--- src/rtl/dll_loop_ctrl.sv ---
// Time-multiplexed DLL controller: one shared early-minus-late discriminator and
// loop-gain stage serving NCH channels. Optional lock detection via DLL_CTRL_LOCK_EN.
module dll_loop_ctrl #(
  parameter int NCH      = 4,
  parameter int PW       = 29,
  parameter int SHIFT    = 6,
  parameter int RATEW    = 32,
  parameter int LOCK_THR = 16,
  parameter int LOCK_CNT = 8
) (
  input  logic                    clk_i,
  input  logic                    rst_i,
  input  logic [NCH-1:0]          req_i,
  input  logic [NCH*PW-1:0]       p_e_i,
  input  logic [NCH*PW-1:0]       p_l_i,
  input  logic [NCH-1:0]          ch_clr_i,
  output logic [NCH-1:0]          gnt_o,
  output logic                    busy_o,
  output logic                    upd_valid_o,
  output logic [$clog2(NCH)-1:0]  upd_ch_o,
  output logic signed [RATEW-1:0] upd_rate_o,
  output logic [NCH-1:0]          lock_o
);

  localparam int CW = $clog2(NCH);

  typedef enum logic [1:0] {IDLE, DISC, UPDATE} state_t;

  state_t                  state_q, state_d;
  logic [CW-1:0]           ptr_q, ch_q, pick_idx;
  logic                    pick_found;
  logic [PW-1:0]           pe_q, pl_q;
  logic signed [PW:0]      err_d, err_q, scaled;
  logic signed [RATEW-1:0] rate_q [NCH];
  logic signed [RATEW:0]   sum;
  logic signed [RATEW-1:0] rate_sat;
  logic [NCH-1:0]          gnt_q;
  logic                    upd_valid_q;
  logic [CW-1:0]           upd_ch_q;
  logic signed [RATEW-1:0] upd_rate_q;

  // Round-robin search starting just above the last granted channel.
  always_comb begin
    int idx;
    pick_found = 1'b0;
    pick_idx   = '0;
    idx        = 0;
    for (int k = 1; k <= NCH; k++) begin
      idx = int'(ptr_q) + k;
      if (idx >= NCH) idx = idx - NCH;
      if (!pick_found && req_i[CW'(idx)]) begin
        pick_found = 1'b1;
        pick_idx   = CW'(idx);
      end
    end
  end

  always_comb begin
    state_d = state_q;
    case (state_q)
      IDLE:    if (pick_found) state_d = DISC;
      DISC:    state_d = UPDATE;
      UPDATE:  state_d = IDLE;
      default: state_d = IDLE;
    endcase
  end

  // Unsigned powers extended by one bit so the difference never overflows.
  assign err_d  = $signed({1'b0, pe_q}) - $signed({1'b0, pl_q});
  assign scaled = err_q >>> SHIFT;
  assign sum    = {rate_q[ch_q][RATEW-1], rate_q[ch_q]} + {{(RATEW-PW){scaled[PW]}}, scaled};

  always_comb begin
    rate_sat = sum[RATEW-1:0];
    if (sum[RATEW] != sum[RATEW-1])
      rate_sat = sum[RATEW] ? {1'b1, {(RATEW-1){1'b0}}} : {1'b0, {(RATEW-1){1'b1}}};
  end

  always_ff @(posedge clk_i) begin
    if (!rst_i) begin
      state_q     <= IDLE;
      ptr_q       <= CW'(NCH - 1);
      ch_q        <= '0;
      pe_q        <= '0;
      pl_q        <= '0;
      err_q       <= '0;
      gnt_q       <= '0;
      upd_valid_q <= 1'b0;
      upd_ch_q    <= '0;
      upd_rate_q  <= '0;
      for (int i = 0; i < NCH; i++) rate_q[i] <= '0;
    end else begin
      state_q     <= state_d;
      gnt_q       <= '0;
      upd_valid_q <= 1'b0;
      if (state_q == IDLE && pick_found) begin
        gnt_q <= {{(NCH-1){1'b0}}, 1'b1} << pick_idx;
        ptr_q <= pick_idx;
        ch_q  <= pick_idx;
        pe_q  <= p_e_i[pick_idx*PW +: PW];
        pl_q  <= p_l_i[pick_idx*PW +: PW];
      end
      if (state_q == DISC) err_q <= err_d;
      if (state_q == UPDATE) begin
        rate_q[ch_q] <= rate_sat;
        upd_valid_q  <= 1'b1;
        upd_ch_q     <= ch_q;
        upd_rate_q   <= ch_clr_i[ch_q] ? '0 : rate_sat;
      end
      // A clear on the same edge as that channel's update takes priority.
      for (int i = 0; i < NCH; i++)
        if (ch_clr_i[i]) rate_q[i] <= '0;
    end
  end

`ifdef DLL_CTRL_LOCK_EN
  localparam int CNTW = $clog2(LOCK_CNT + 1);
  localparam logic [PW:0]     LOCK_THR_V = (PW+1)'(LOCK_THR);
  localparam logic [CNTW-1:0] LOCK_CNT_V = CNTW'(LOCK_CNT);

  logic [CNTW-1:0] cnt_q [NCH];
  logic [CNTW-1:0] cnt_nxt;
  logic [PW:0]     err_mag;
  logic [NCH-1:0]  lock_q;

  assign err_mag = err_q[PW] ? -err_q : err_q;

  always_comb begin
    cnt_nxt = '0;
    if (err_mag <= LOCK_THR_V)
      cnt_nxt = (cnt_q[ch_q] == LOCK_CNT_V) ? cnt_q[ch_q] : cnt_q[ch_q] + 1'b1;
  end

  always_ff @(posedge clk_i) begin
    if (!rst_i) begin
      lock_q <= '0;
      for (int i = 0; i < NCH; i++) cnt_q[i] <= '0;
    end else begin
      for (int i = 0; i < NCH; i++) begin
        if (ch_clr_i[i]) begin
          cnt_q[i]  <= '0;
          lock_q[i] <= 1'b0;
        end else if (state_q == UPDATE && ch_q == CW'(i)) begin
          cnt_q[i]  <= cnt_nxt;
          lock_q[i] <= (cnt_nxt == LOCK_CNT_V);
        end
      end
    end
  end

  assign lock_o = lock_q;
`else
  assign lock_o = '0;
`endif

  assign gnt_o       = gnt_q;
  assign busy_o      = (state_q != IDLE);
  assign upd_valid_o = upd_valid_q;
  assign upd_ch_o    = upd_ch_q;
  assign upd_rate_o  = upd_rate_q;

endmodule

--- config.mk ---
export PLATFORM = asap7
export DESIGN_NAME = dll_loop_ctrl
export DESIGN_NICKNAME = d
export VERILOG_FILES = /design/src/rtl/dll_loop_ctrl.sv
export SDC_FILE = /design/constraint.sdc
export NUM_CORES = 1
export LEC_CHECK = 0
export BUFFER_PORTS_ARGS = -buffer_cell BUFx3_ASAP7_75t_R
export CAP_MARGIN = 20
export CORE_MARGIN = 0.75
export CORE_UTILIZATION = 50
export CORNER = TC
export DETAILED_ROUTE_END_ITERATION = 16
export PLACE_DENSITY = 0.75
export SLEW_MARGIN = 40
export SYNTH_ARGS = -nofsm -noshare
export SYNTH_HDL_FRONTEND = slang
export SYNTH_SLANG_ARGS = --single-unit
--- constraint.sdc ---
# times in ps, capacitances in fF
create_clock -name clk_i -period 740 [get_ports clk_i]
set_clock_uncertainty 10 [all_clocks]
set_input_delay 185 -clock clk_i [delete_from_list [all_inputs] [get_ports clk_i]]
set_output_delay 185 -clock clk_i [all_outputs]
set_load 10 [all_outputs]
--- asap7_excerpts/config.mk ---
# Excerpt of asap7/config.mk
# The design's config.mk overrides what is set with ?=.
export DONT_USE_CELLS          = *x1p*_ASAP7* *xp*_ASAP7*
export DONT_USE_CELLS          += SDF* ICG*
export IO_PLACER_H             ?= M4
export IO_PLACER_V             ?= M5
export MIN_ROUTING_LAYER       ?= M2
export MIN_CLK_ROUTING_LAYER   ?= M4
export MAX_ROUTING_LAYER       ?= M7
--- asap7_excerpts/tech.lef ---
# Excerpt of asap7/lef/asap7_tech_1x_201209.lef
LAYER M2
  TYPE ROUTING ;
  DIRECTION HORIZONTAL ;
  WIDTH 0.018 ;
  PITCH 0.045 0.036 ;
END M2
LAYER M3
  TYPE ROUTING ;
  DIRECTION VERTICAL ;
  PITCH 0.036 ;
  WIDTH 0.018 ;
END M3
LAYER M4
  TYPE ROUTING ;
  DIRECTION HORIZONTAL ;
  PITCH 0.048 ;
  WIDTH 0.024 ;
END M4
LAYER M5
  TYPE ROUTING ;
  DIRECTION VERTICAL ;
  PITCH 0.048 ;
  WIDTH 0.024 ;
END M5
LAYER M6
  TYPE ROUTING ;
  DIRECTION HORIZONTAL ;
  PITCH 0.064 ;
  WIDTH 0.032 ;
END M6
LAYER M7
  TYPE ROUTING ;
  DIRECTION VERTICAL ;
  PITCH 0.064 ;
  WIDTH 0.032 ;
  TYPE ROUTING ;
  DIRECTION VERTICAL ;
END M7
# Excerpt of asap7/lef/asap7sc7p5t_28_R_1x_220121a.lef
SITE asap7sc7p5t
  CLASS CORE ;
  SIZE 0.054 BY 0.270 ;
END asap7sc7p5t
--- asap7_excerpts/setRC.tcl ---
# Excerpt of asap7/setRC.tcl
# Resistance in kohm and capacitance in fF, per um of wire. Final timing uses extracted values instead.
set_layer_rc -layer M2 -resistance 4.62311E-02 -capacitance 1.84542E-01
set_layer_rc -layer M3 -resistance 3.63251E-02 -capacitance 1.53955E-01
set_layer_rc -layer M4 -resistance 2.03083E-02 -capacitance 1.89434E-01
set_layer_rc -layer M5 -resistance 1.93005E-02 -capacitance 1.71593E-01
set_layer_rc -layer M6 -resistance 1.18619E-02 -capacitance 1.76146E-01
set_layer_rc -layer M7 -resistance 1.25311E-02 -capacitance 1.47030E-01
set_wire_rc -signal -resistance 3.23151E-02 -capacitance 1.73323E-01
set_wire_rc -clock -resistance 5.13971E-02 -capacitance 1.44549E-01
--- asap7_excerpts/cells.lib ---
/* Excerpt of the cell library that the flow read, with its values unchanged. Cells: for some kinds
   of gate, the type with the most instances after synthesis of the first run. Some cells of the
   worst setup path after layout of the first run are included. Delay tables are given for some arcs
   of that path, cut to the rows and columns near its slews and loads. Where several tables fit an
   arc's edges, the slowest sets its delay; tables that set no delay on this path are left out. All
   files have the units and conditions of the first. Everything else is left out. */
/* asap7/lib/NLDM/asap7sc7p5t_AO_RVT_TT_nldm_211120.lib.gz */
library (asap7sc7p5t_AO_RVT_TT_nldm_211120) {
  delay_model : table_lookup;
  capacitive_load_unit (1,ff);
  leakage_power_unit : "1pW";
  time_unit : "1ps";
  voltage_unit : "1V";
  nom_temperature : 25;
  nom_voltage : 0.7;
  operating_conditions (PVT_0P7V_25C) {
    process : 1;
    temperature : 25;
    voltage : 0.7;
  }
  lu_table_template (delay_template_7x7_x1) {
    variable_1 : input_net_transition;
    variable_2 : total_output_net_capacitance;
  }
  cell (AOI211x1_ASAP7_75t_R) {
    area : 0.17496;
    pin (Y) {
      direction : output;
      function : "(!A1 * !B * !C) + (!A2 * !B * !C)";
      max_capacitance : 46.08;
      timing () {
        related_pin : "A1";
        timing_sense : negative_unate;
        timing_type : combinational;
        cell_rise (delay_template_7x7_x1) {
          index_1 ("10, 20");
          index_2 ("1.44, 2.88, 5.76");
          values ( \
            "18.7957, 27.1566, 43.804", \
            "21.014, 29.3844, 46.0404" \
          );
        }
      }
    }
    pin (A1) {
      direction : input;
      capacitance : 0.821352;
    }
    pin (A2) {
      direction : input;
      capacitance : 0.905058;
    }
    pin (B) {
      direction : input;
      capacitance : 0.880672;
    }
    pin (C) {
      direction : input;
      capacitance : 0.96419;
    }
  }
}
/* asap7/lib/NLDM/asap7sc7p5t_INVBUF_RVT_TT_nldm_220122.lib.gz */
library (asap7sc7p5t_INVBUF_RVT_TT_nldm_211120) {
  lu_table_template (delay_template_7x7_x1) {
    variable_1 : input_net_transition;
    variable_2 : total_output_net_capacitance;
  }
  cell (BUFx10_ASAP7_75t_R) {
    area : 0.20412;
    pin (Y) {
      direction : output;
      function : "A";
      max_capacitance : 368.64;
      timing () {
        related_pin : "A";
        timing_sense : positive_unate;
        timing_type : combinational;
        cell_fall (delay_template_7x7_x1) {
          index_1 ("40, 80");
          index_2 ("23.04, 46.08");
          values ( \
            "42.0433, 50.4936", \
            "53.2207, 61.8474" \
          );
        }
      }
    }
    pin (A) {
      direction : input;
      capacitance : 1.20694;
    }
  }
  cell (INVx1_ASAP7_75t_R) {
    area : 0.04374;
    leakage_power () {
      value : 51.1588;
    }
    pin (Y) {
      direction : output;
      function : "!A";
      max_capacitance : 46.08;
    }
    pin (A) {
      direction : input;
      capacitance : 0.619928;
    }
  }
}
/* asap7/lib/NLDM/asap7sc7p5t_OA_RVT_TT_nldm_211120.lib.gz */
library (asap7sc7p5t_OA_RVT_TT_nldm_211120) {
  lu_table_template (delay_template_7x7_x1) {
    variable_1 : input_net_transition;
    variable_2 : total_output_net_capacitance;
  }
  cell (OA211x2_ASAP7_75t_R) {
    area : 0.11664;
    leakage_power () {
      value : 158.446;
    }
    pin (Y) {
      direction : output;
      function : "(A1 * B * C) + (A2 * B * C)";
      max_capacitance : 92.16;
      timing () {
        related_pin : "B";
        timing_sense : positive_unate;
        timing_type : combinational;
        when : "(A1 * !A2 * C)";
        cell_rise (delay_template_7x7_x1) {
          index_1 ("10, 20");
          index_2 ("1.44, 2.88");
          values ( \
            "28.1596, 32.3016", \
            "30.5514, 34.6914" \
          );
        }
      }
    }
    pin (A1) {
      direction : input;
      capacitance : 0.488092;
    }
    pin (A2) {
      direction : input;
      capacitance : 0.516908;
    }
    pin (B) {
      direction : input;
      capacitance : 0.393812;
    }
    pin (C) {
      direction : input;
      capacitance : 0.404454;
    }
  }
}
/* asap7/lib/NLDM/asap7sc7p5t_SEQ_RVT_TT_nldm_220123.lib */
library (asap7sc7p5t_SEQ_RVT_TT_nldm_220123) {
  cell (DFFHQNx1_ASAP7_75t_R) {
    area : 0.2916;
    leakage_power () {
      value : 229.737;
    }
    pin (QN) {
      direction : output;
      function : "IQN";
      max_capacitance : 46.08;
    }
    pin (CLK) {
      direction : input;
      capacitance : 0.474736;
    }
    pin (D) {
      direction : input;
      capacitance : 0.558822;
    }
    ff (IQN,IQNN) {
      clocked_on : "CLK";
      next_state : "!D";
    }
  }
}
/* asap7/lib/NLDM/asap7sc7p5t_SIMPLE_RVT_TT_nldm_211120.lib.gz */
library (asap7sc7p5t_SIMPLE_RVT_TT_nldm_211120) {
  lu_table_template (delay_template_7x7_x1) {
    variable_1 : input_net_transition;
    variable_2 : total_output_net_capacitance;
  }
  cell (AND5x1_ASAP7_75t_R) {
    area : 0.11664;
    pin (Y) {
      direction : output;
      function : "(A * B * C * D * E)";
      max_capacitance : 368.64;
      timing () {
        related_pin : "A";
        timing_sense : positive_unate;
        timing_type : combinational;
        cell_rise (delay_template_7x7_x1) {
          index_1 ("10, 20, 40");
          index_2 ("5.76, 11.52");
          values ( \
            "56.1739, 79.6921", \
            "58.4816, 82.0331", \
            "63.8205, 87.3879" \
          );
        }
      }
    }
    pin (A) {
      direction : input;
      capacitance : 0.515454;
    }
    pin (B) {
      direction : input;
      capacitance : 0.467662;
    }
    pin (C) {
      direction : input;
      capacitance : 0.466734;
    }
    pin (D) {
      direction : input;
      capacitance : 0.468173;
    }
    pin (E) {
      direction : input;
      capacitance : 0.505024;
    }
  }
  cell (NAND2x1_ASAP7_75t_R) {
    area : 0.08748;
    leakage_power () {
      value : 91.2355;
    }
    pin (Y) {
      direction : output;
      function : "(!A) + (!B)";
      max_capacitance : 46.08;
    }
    pin (A) {
      direction : input;
      capacitance : 0.990183;
    }
    pin (B) {
      direction : input;
      capacitance : 0.990331;
    }
  }
}
**Word level (Yosys, flattened, before mapping)**

Memories as Yosys holds them, arrays and structs flattened. A register that Yosys moved wholly into a read port is not among the register bits.
Cells that the tools add are included.

- Bits in latches: 0
- Memories kept: 1
- Register bits after elaboration: 133
- ROM bits: 0
- Memory bits (writable): 128

- Reduce and logical (&&, ||, !) cells: 10
- Equality and inequality tests: 8
- Multipliers: 1
- $lt $le $gt $ge: 9
- Div/mod/pow operators: 0
- $add $sub $neg: 10
- Bitwise gates (word level): 16
- Shifts and indexed selects: 3
- Multiplexer cells: 53

Memories:

| name | depth | width | rd ports | clocked after Yosys merged registers in | wr ports | RTL line | RTL |
|---|---|---|---|---|---|---|---|
| rate_q | 4 | 32 | 1 | 1 | 5 | 34 | `logic signed [RATEW-1:0] rate_q [NCH];` |

Operators with widths:

| cell | number |
|---|---|
| 116-bit by 8-bit variable part select with 29-bit output | 2 |
| 32-bit 2-to-1 mux | 7 |
| 32-bit by 24-bit adder with 33-bit output | 1 |
| 29-bit by 29-bit subtractor with 30-bit output | 1 |
| 1-bit 2-to-1 mux | 29 |
| 2-bit 2-to-1 mux | 11 |
| 2-bit by 4-bit < comparator with 1-bit output, second input constant | 4 |
| 1-bit binary-select mux with 2-bit select | 5 |
| 2-bit equality test, second input constant | 5 |
| 3-bit >= comparator, second input constant | 3 |
| 1-bit AND | 8 |
| 2-bit by 1-bit subtractor with 2-bit output, second input constant | 4 |
| 2-bit by 5-bit multiplier with 7-bit output, second input constant | 1 |
| 2-bit by 2-bit adder with 3-bit output, second input constant | 2 |
| 2-bit by 3-bit adder with 4-bit output, second input constant | 1 |
| 4-bit by 3-bit >= comparator with 1-bit output, second input constant | 1 |
| 1-bit logical AND | 4 |
| 1-bit inverter | 4 |
| 1-bit OR | 4 |
| 2-bit one-hot mux with 2 select lines | 1 |
| 1-bit by 2-bit left shift with 4-bit output, first input constant | 1 |
| 2-bit by 1-bit adder with 3-bit output, second input constant | 1 |
| 1-bit logical NOT | 3 |
| 2-bit by 3-bit < comparator with 1-bit output, second input constant | 1 |
| 6 further kinds | 6 |

**Depth between registers and ports, before layout**

Gate-level depths: netlist of the first run.

- Depth after elaboration: 19
- Mapped depth: 22
- Depth with buffers taken out: 18

**Least setup slack after synthesis of the first run**

OpenSTA, ideal clock, no wires.

- Path kind: reg-to-reg
- From: register with a tool-made name
- To: register upd_rate_q[2] (netlist: upd_rate_o[2])
- Library setup time: 21.5 ps
- Cell stages (with the launch flop): 21
- Path buffers: 5
- Arrival time: 689.9 ps
- Path slack: 18.6 ps
- Cell sequence: DFFHQNx1 INVx3 BUFx4f OA211x2 NOR2x1 XNOR2x2 AOI211x1 OA211x2 AO221x1 BUFx2 AOI21x1 OAI21x1 AND5x1 AOI21x1 FAx1 BUFx2 NOR2x1 BUFx2 AO21x1 BUFx2 OAI22x1

RTL lines:

| element | RTL line | RTL |
|---|---|---|
| end signal, assigned | 108 | `upd_rate_q <= ch_clr_i[ch_q] ? '0 : rate_sat;` |
| end, declared | 40 | `logic signed [RATEW-1:0] upd_rate_q;` |

**The excerpt's cells in the synthesized netlist of the first run**

Cells by type:

| library cell | number | area of all instances (um^2) |
|---|---|---|
| DFFHQNx1 | 257 | 74.941 |
| INVx1 | 247 | 10.804 |
| OA211x2 | 207 | 24.144 |
| NAND2x1 | 147 | 12.860 |
| AOI211x1 | 10 | 1.750 |
| AND5x1 | 3 | 0.350 |
| types not in the excerpt (36) | 1196 | 130.972 |
| total | 2067 | 255.821 |

**Slew, load and delay along the final worst setup path of the first run**

Loads are pin plus wire capacitance. Wire resistance can move a delay away from a plain table lookup.

- Path kind: reg-to-reg
- Launch clock arrival: 88.9 ps

Arcs:

| library cell | timing arc | edges | wire delay to the input (ps) | slew at the input (ps) | output load (fF) | arc delay (ps) |
|---|---|---|---|---|---|---|
| DFFHQNx3 | CLK->QN | rise->fall | 0.0 | 21.7 | 8.57 | 89.3 |
| BUFx10 | A->Y | fall->fall | 0.2 | 48.9 | 32.01 | 43.5 |
| NAND2x1 | B->Y | fall->rise | 12.2 | 50.3 | 0.63 | 18.7 |
| OA211x2 | B->Y | rise->rise | 0.1 | 19.5 | 1.87 | 31.6 |
| OAI21x1 | A2->Y | rise->fall | 0.3 | 17.2 | 2.78 | 16.7 |
| MAJx2 | C->Y | fall->fall | 0.3 | 28.3 | 2.21 | 35.6 |
| AOI211x1 | A1->Y | fall->rise | 0.2 | 15.4 | 1.44 | 20.0 |
| OA211x2 | A2->Y | rise->rise | 0.2 | 28.4 | 2.98 | 36.6 |
| AO221x1 | B2->Y | rise->rise | 0.4 | 21.2 | 2.22 | 33.6 |
| AOI21x1 | A1->Y | rise->fall | 0.3 | 26.5 | 2.48 | 19.7 |
| OAI21x1 | A1->Y | fall->rise | 0.3 | 24.1 | 3.33 | 26.7 |
| AND5x1 | A->Y | rise->rise | 0.1 | 38.0 | 1.18 | 44.5 |
| AOI21x1 | B->Y | rise->fall | 0.1 | 20.3 | 1.66 | 14.0 |
| FAx1 | CI->SN | fall->rise | 0.1 | 28.2 | 1.50 | 55.2 |
| BUFx3 | A->Y | rise->rise | 0.1 | 60.1 | 9.82 | 40.9 |
| NOR2x1 | B->Y | rise->fall | 0.7 | 35.4 | 4.82 | 31.3 |
| BUFx3 | A->Y | fall->fall | 0.5 | 41.0 | 10.30 | 38.4 |
| AO21x1 | B->Y | fall->fall | 1.2 | 31.4 | 6.50 | 47.0 |
| OAI22x1 | B2->Y | fall->rise | 1.2 | 50.8 | 0.86 | 24.7 |

- Arrival time: 775.3 ps
- Required time: 792.1 ps
- Path slack: 16.8 ps

==> results of run 1 <==
power groups by stage:
stage / clock [µW] / sequential, µW / combinational [µW]
after detailed placement: 0 / 501 / 676
after global routing: 340 / 488 / 710
after floorplan: 0 / 494 / 599
final: 326 / 487 / 683
after CTS: 327 / 488 / 678
after global placement: 0 / 501 / 670
area by class of cell:
class | instances | area share
Sequential cell | 257 | 0.263
Tie cell | 4 | 0.000615
Inverter | 249 | 0.0385
Clock inverter | 5 | 0.00164
Clock buffer | 23 | 0.0215
Timing Repair Buffer | 329 | 0.106
Tap cell | 166 | 0.0170
Multi-Input combinational cell | 1398 | 0.551
layer usage:
| metal | routed length (µm) | global-route usage |
|---|---|---|
| M4 | 771 | 0.0447 |
| M6 | 3 | 0.000644 |
| M3 | 2990 | 0.256 |
| M5 | 178 | 0.0255 |
| M7 | 0 | 0 |
| M2 | 2150 | 0.268 |
worst register-to-register path, stage delays in order, from the launching register on:
cell and delay, ps:
DFFHQNx3 89, BUFx10 44, NAND2x1 31, OA211x2 32
OAI21x1 17, MAJx2 36, AOI211x1 20, OA211x2 37
AO221x1 34, AOI21x1 20, OAI21x1 27, AND5x1 45
AOI21x1 14, FAx1 55, BUFx3 41, NOR2x1 32
BUFx3 39, AO21x1 48, OAI22x1 26
per-stage QoR:
stage               power (µW)  setup slack [ps]
floorplan                 1090              18.6
global placement          1170              31.5
detailed placement        1180              23.5
CTS                       1490              16.5
global route              1540             0.230
finish                    1500              16.8
sequential cells by signal, indices dropped and copies added, names as in the netlist, named ones only:
name	count
rate_q	128
upd_rate_o	32
pe_q	29
pl_q	29
err_q	24
gnt_o	4
ch_q	2
ptr_q	2
state_q	2
upd_ch_o	2
upd_valid_o	1
final timing paths:
path / startpoint / end / slack (ps) / depth (start not counted)
max: flip-flop / upd_rate_o[6] / 17 / 18
min: rate_q[2][14] / rate_q[2][14] / 43 / 1
max reg2reg: flip-flop / upd_rate_o[6] / 17 / 18
min reg2reg: rate_q[2][14] / rate_q[2][14] / 43 / 1
logic make-up after synthesis:
group,share of synthesized area
AO/OA/AOI/OAI,0.326
XOR/XNOR,0.0677
adder cells (fa/ha/maj),0.0211
buffers and inverters,0.0938
flip-flops,0.293
other,0.000171
AND/OR/NAND/NOR,0.198
timing repair:
item                                    CTS  global route
resized for setup                         0             3
endpoints found under the setup margin    0            38
setup buffers                             0             2
placed cells by master, fill, tap and decap left out, types with 5 or more instances in the layout:
cell type,synthesis,routed
OA211x2,207,207
AO221x1,12,12
OAI21x1,60,60
OAI22x1,117,117
AOI211x1,10,10
AOI21x1,21,21
AO211x2,13,13
XOR2x2,19,19
AND2x2,146,145
XNOR2x2,89,89
DFFHQNx1,257,256
OR3x1,72,72
INVx1,247,247
NOR3x1,5,5
AND4x1,27,27
NOR2x1,62,62
OA21x2,66,66
NAND2x1,147,147
OR4x1,15,15
BUFx6f,7,6
AO22x1,27,27
AND3x1,32,32
AO32x1,24,24
BUFx3,5,317
OR2x2,38,37
NAND3x1,7,7
AO21x1,119,118
MAJx2,38,38
BUFx16f,0,16
==> results.json, run 1 <==
{
  "hold_path.class": "flip-flop to flip-flop",
  "portBuffers": 281,
  "min_period_ps": 723,
  "worst_pin_slew_ps": 180,
  "crit_path_max_fanout": 34,
  "synth_cell_types": 42,
  "finalSetupViolations": 0,
  "core-area_um2": 506,
  "maxCapViolations": 0,
  "switching_share": 0.358,
  "p_clk_frac": 0.218,
  "clk_latency_ps": 89,
  "dieArea_um2": 582,
  "yosysSeqAreaShare": 0.293,
  "p_sw_uw": 535,
  "synth.most_common_cell": "DFFHQNx1",
  "gp_congestion": 0.605,
  "die_w_um": 24.1,
  "grt_pass1_wl_um": 9320,
  "dpl_cell_area_um2": 277,
  "firstDrtPassIters": 6,
  "wl_um": 6090,
  "fin_cells": 2431,
  "clk_root_buffer_cell": "BUFx8",
  "finalHoldViolations": 0,
  "ir_worst_vdd_mv": 2.11,
  "rows": 83,
  "criticalPathCategory": "flip-flop to flip-flop",
  "p_seq_frac": 0.325,
  "path_clk_slew_ps": 22,
  "ys_ff_latch": 257,
  "leakage_uw": 0.261,
  "ctsHtreeMaxLevel": 1,
  "yosys.area.top_type": "DFFHQNx1",
  "cp-start-kind": "flip-flop",
  "cpLargestDelayFamily": "compound AO/OA/AOI/OAI gates",
  "whs_ps": 42.5,
  "relSlewSlack": 0.438,
  "post-route-drc-count": 0,
  "cpPeakStageDelay_ps": 89,
  "cts_hold_buf": 0,
  "rsz0062_at_grt": "no",
  "netlist_instances": 2067,
  "cp_cell_sequence": "BUFx10 > NAND2x1 > OA211x2 > OAI21x1 > MAJx2 > AOI211x1 > OA211x2 > AO221x1 > AOI21x1 > OAI21x1 > AND5x1 > AOI21x1 > FAx1 > BUFx3 > NOR2x1 > BUFx3 > AO21x1 > OAI22x1",
  "cts_buffer_depth": 3,
  "drt_iter0_markers": 492,
  "synth_commonest_cells": "DFFHQNx1 (257), INVx1 (247), OA211x2 (207), NAND2x1 (147), AND2x2 (146)",
  "yosys_warnings": 1,
  "grt_pass1_vias": 18000,
  "cts_sinks": 257,
  "power.internal_uw": 961,
  "ios": 286,
  "grt-ovfl-total": 0,
  "dp.final_hpwl_um": 4810,
  "arrival_ps": 775,
  "grt_max_degree": 82,
  "drive_above_1_share": 0.437,
  "cp_num_buf_inv": 3,
  "initial_core_util": 0.506,
  "syn_avg_cell_area_um2": 0.124,
  "synth_top_area_share": 0.293,
  "dieHeight_um": 24.1,
  "end_kind": "flip-flop",
  "multiInputGateArea_um2": 157,
  "ant_nets": 0,
  "postLayoutCoreUtil": 0.563,
  "placed_cells": 2400,
  "cp.required_ps": 792,
  "synthArstFlopShare": 0,
  "ff_latch_area_um2": 75.0,
  "run_status": "finished clean",
  "syn2layout_area_growth_pct": 11.2,
  "via_per_inst": 8.00,
  "wire_per_inst_um": 2.51,
  "finalSetupTns_ps": 0,
  "crit_slowest_cell": "DFFHQNx3",
  "syn_area_um2": 256,
  "nets": 2499,
  "drv_slew": 0,
  "yosys-top-cells-area": "DFFHQNx1 (29%), OA211x2 (9.4%), OAI22x1 (6.7%), XNOR2x2 (5.6%), NAND2x1 (5.0%)",
  "track_usage": 0.123,
  "power_frac_comb": 0.457,
  "fillerInstances": 2560,
  "dr_total_vias": 19400,
  "p_per_area_mw_per_mm2": 5260,
  "synth_flop_cell": "DFFHQNx1",
  "max_freq_mhz": 1380,
  "n_antenna_cell": 0,
  "cts_tree": "done",
  "stdcell_area_um2": 285,
  "period_share": 0.977,
  "numCtsBuffers": 16
}
Power figures use the tool's default switching activity.
==> inputs of run 2 (changes only) <==
--- a/config.mk
+++ b/config.mk
@@ -8,10 +8,11 @@
 export BUFFER_PORTS_ARGS = -buffer_cell BUFx3_ASAP7_75t_R
 export CAP_MARGIN = 20
 export CORE_MARGIN = 0.75
-export CORE_UTILIZATION = 50
+export CORE_UTILIZATION = 53
 export CORNER = TC
 export DETAILED_ROUTE_END_ITERATION = 16
-export PLACE_DENSITY = 0.75
+export PLACE_DENSITY = 0.79
+export SKIP_LAST_GASP = 1
 export SLEW_MARGIN = 40
 export SYNTH_ARGS = -nofsm -noshare
 export SYNTH_HDL_FRONTEND = slang
==> run 2 against run 1 <==
Against the previous run:
- non-clock buffer count decreased by 5
- power is 0.40% lower
- maximum frequency down 1.3%
- global-route usage rose by 0.69 points
- cell count shrank 0.49%
- die area fell by 5.3%
- first-iteration DRC count up 8.5%
- critical path type unchanged
==> results.json, run 2 (synthesis results as in run 1) <==
{
  "run_status": "finished clean",
  "finalSetupTns_ps": 0,
  "m2Wirelength_um": 2090,
  "cts_tree": "done",
  "grt-ovfl-total": 0,
  "stdcell_area_um2": 284,
  "crit_slowest_cell": "FAx1",
  "ir_worst_vdd_mv": 4.56,
  "rows": 81,
  "core-area_um2": 479,
  "via_per_inst": 8.12,
  "initial_core_util": 0.534,
  "postLayoutCoreUtil": 0.593,
  "dieArea_um2": 551,
  "wire_per_inst_um": 2.55,
  "final_common_cell": "BUFx3",
  "cp_num_buf_inv": 2,
  "leakage_uw": 0.261,
  "path_clk_slew_ps": 18,
  "dp.final_hpwl_um": 4740,
  "drt_iter0_markers": 534,
  "ant_nets": 0,
  "dpl_cell_area_um2": 277,
  "wl_m3_um": 3120,
  "finalHoldViolations": 0,
  "relSlewSlack": 0.421,
  "track_usage": 0.130,
  "cts_sinks": 257,
  "dr_total_vias": 19600,
  "n_antenna_cell": 0,
  "largest_reg_flops": 128,
  "drive_above_1_share": 0.436,
  "drv_slew": 0,
  "grt_max_degree": 179,
  "layout_common_cells": "BUFx3 (308), DFFHQNx1 (256), INVx1 (247)",
  "cp.required_ps": 804,
  "period_share": 0.990,
  "cpPeakStageDelay_ps": 81,
  "maxCapViolations": 0,
  "clk_root_buffer_cell": "BUFx8",
  "ios": 286,
  "fin_cells": 2419,
  "placed_cells": 2389,
  "end_kind": "flip-flop",
  "p_per_area_mw_per_mm2": 5240,
  "finalSetupViolations": 0,
  "cpLargestDelayFamily": "simple AND/OR/NAND/NOR gates",
  "grt_pass1_vias": 18000,
  "criticalPathCategory": "flip-flop to flip-flop",
  "crit_path_max_fanout": 57,
  "die_w_um": 23.5,
  "cts_buffer_depth": 3,
  "regMostFlops": "rate_q",
  "gp_congestion": 0.613,
  "cp_cell_sequence": "BUFx12f > OA211x2 > NOR2x1 > XNOR2x2 > AO32x1 > AND3x1 > OR3x1 > AOI21x1 > OAI21x1 > AND5x1 > AOI21x1 > FAx1 > BUFx5 > AND2x4 > OR3x1 > OR4x1 > AO32x1",
  "hold_path.class": "flip-flop to flip-flop",
  "portBuffers": 281,
  "dieHeight_um": 23.5,
  "m4WireLength_um": 808,
  "cp-start-kind": "flip-flop",
  "min_from": "rate_q[0][2]",
  "ctsHtreeMaxLevel": 1,
  "syn2layout_area_growth_pct": 11.2,
  "min_period_ps": 732,
  "clk_latency_ps": 87,
  "firstDrtPassIters": 4,
  "worst_pin_slew_ps": 185,
  "max_freq_mhz": 1370,
  "grt_pass1_wl_um": 9370,
  "numCtsBuffers": 15,
  "post-route-drc-count": 0,
  "finalPower_uw": 1490,
  "cts_hold_buf": 0,
  "arrival_ps": 797,
  "nets": 2493,
  "wl_um": 6170
}
run 2: cell count changes in the layout (fill, tap and decap cells not counted), sizes merged:
cell  change
BUF       -6
INV       -2
run 2: worst paths after layout:
kind	end	slack (ps)	cells past startpoint
max	upd_rate_o[30]	8	17
min	rate_q[0][2]	42	1
max reg2reg	upd_rate_o[30]	8	17
min reg2reg	rate_q[0][2]	42	1
run 2: repair_timing:
item,CTS,global route
setup endpoints to repair,0,86
gates resized for setup,0,7
setup buffers,0,3
run 2: metrics by stage:
stage / setup slack [ps] / hold slack (ps)
after detailed placement: 25.8 / 42.3
final: 7.56 / 42.1
after global placement: 35.7 / 41.9
after floorplan: 18.6 / 40.2
after CTS: 16.0 / 42.1
after global routing: -1.84 / 44.1
run 2: metal layers:
metal	GRT usage	share of wire	up-vias
M1	-	-	7568
M2	0.281	0.34	10500
M3	0.281	0.50	1420
M4	0.0447	0.13	180
M5	0.0196	0.025	2
M6	0	0	2
M7	0	0	-
run 2: power by group:
part | internal, µW | leakage (µW) | switching, µW
clock | 171 | 0.00961 | 145
sequential | 457 | 0.0570 | 29.1
combinational | 329 | 0.195 | 359
run 2: layout make-up:
cell class                      instances  area, µm²
Inverter                              249       10.9
Tap cell                              162       4.72
Clock inverter                          3      0.335
Multi-Input combinational cell       1398        157
Fill cell                            2441        195
Timing Repair Buffer                  324       30.4
Clock buffer                           22       5.92
Tie cell                                4      0.175
Sequential cell                       257       75.0
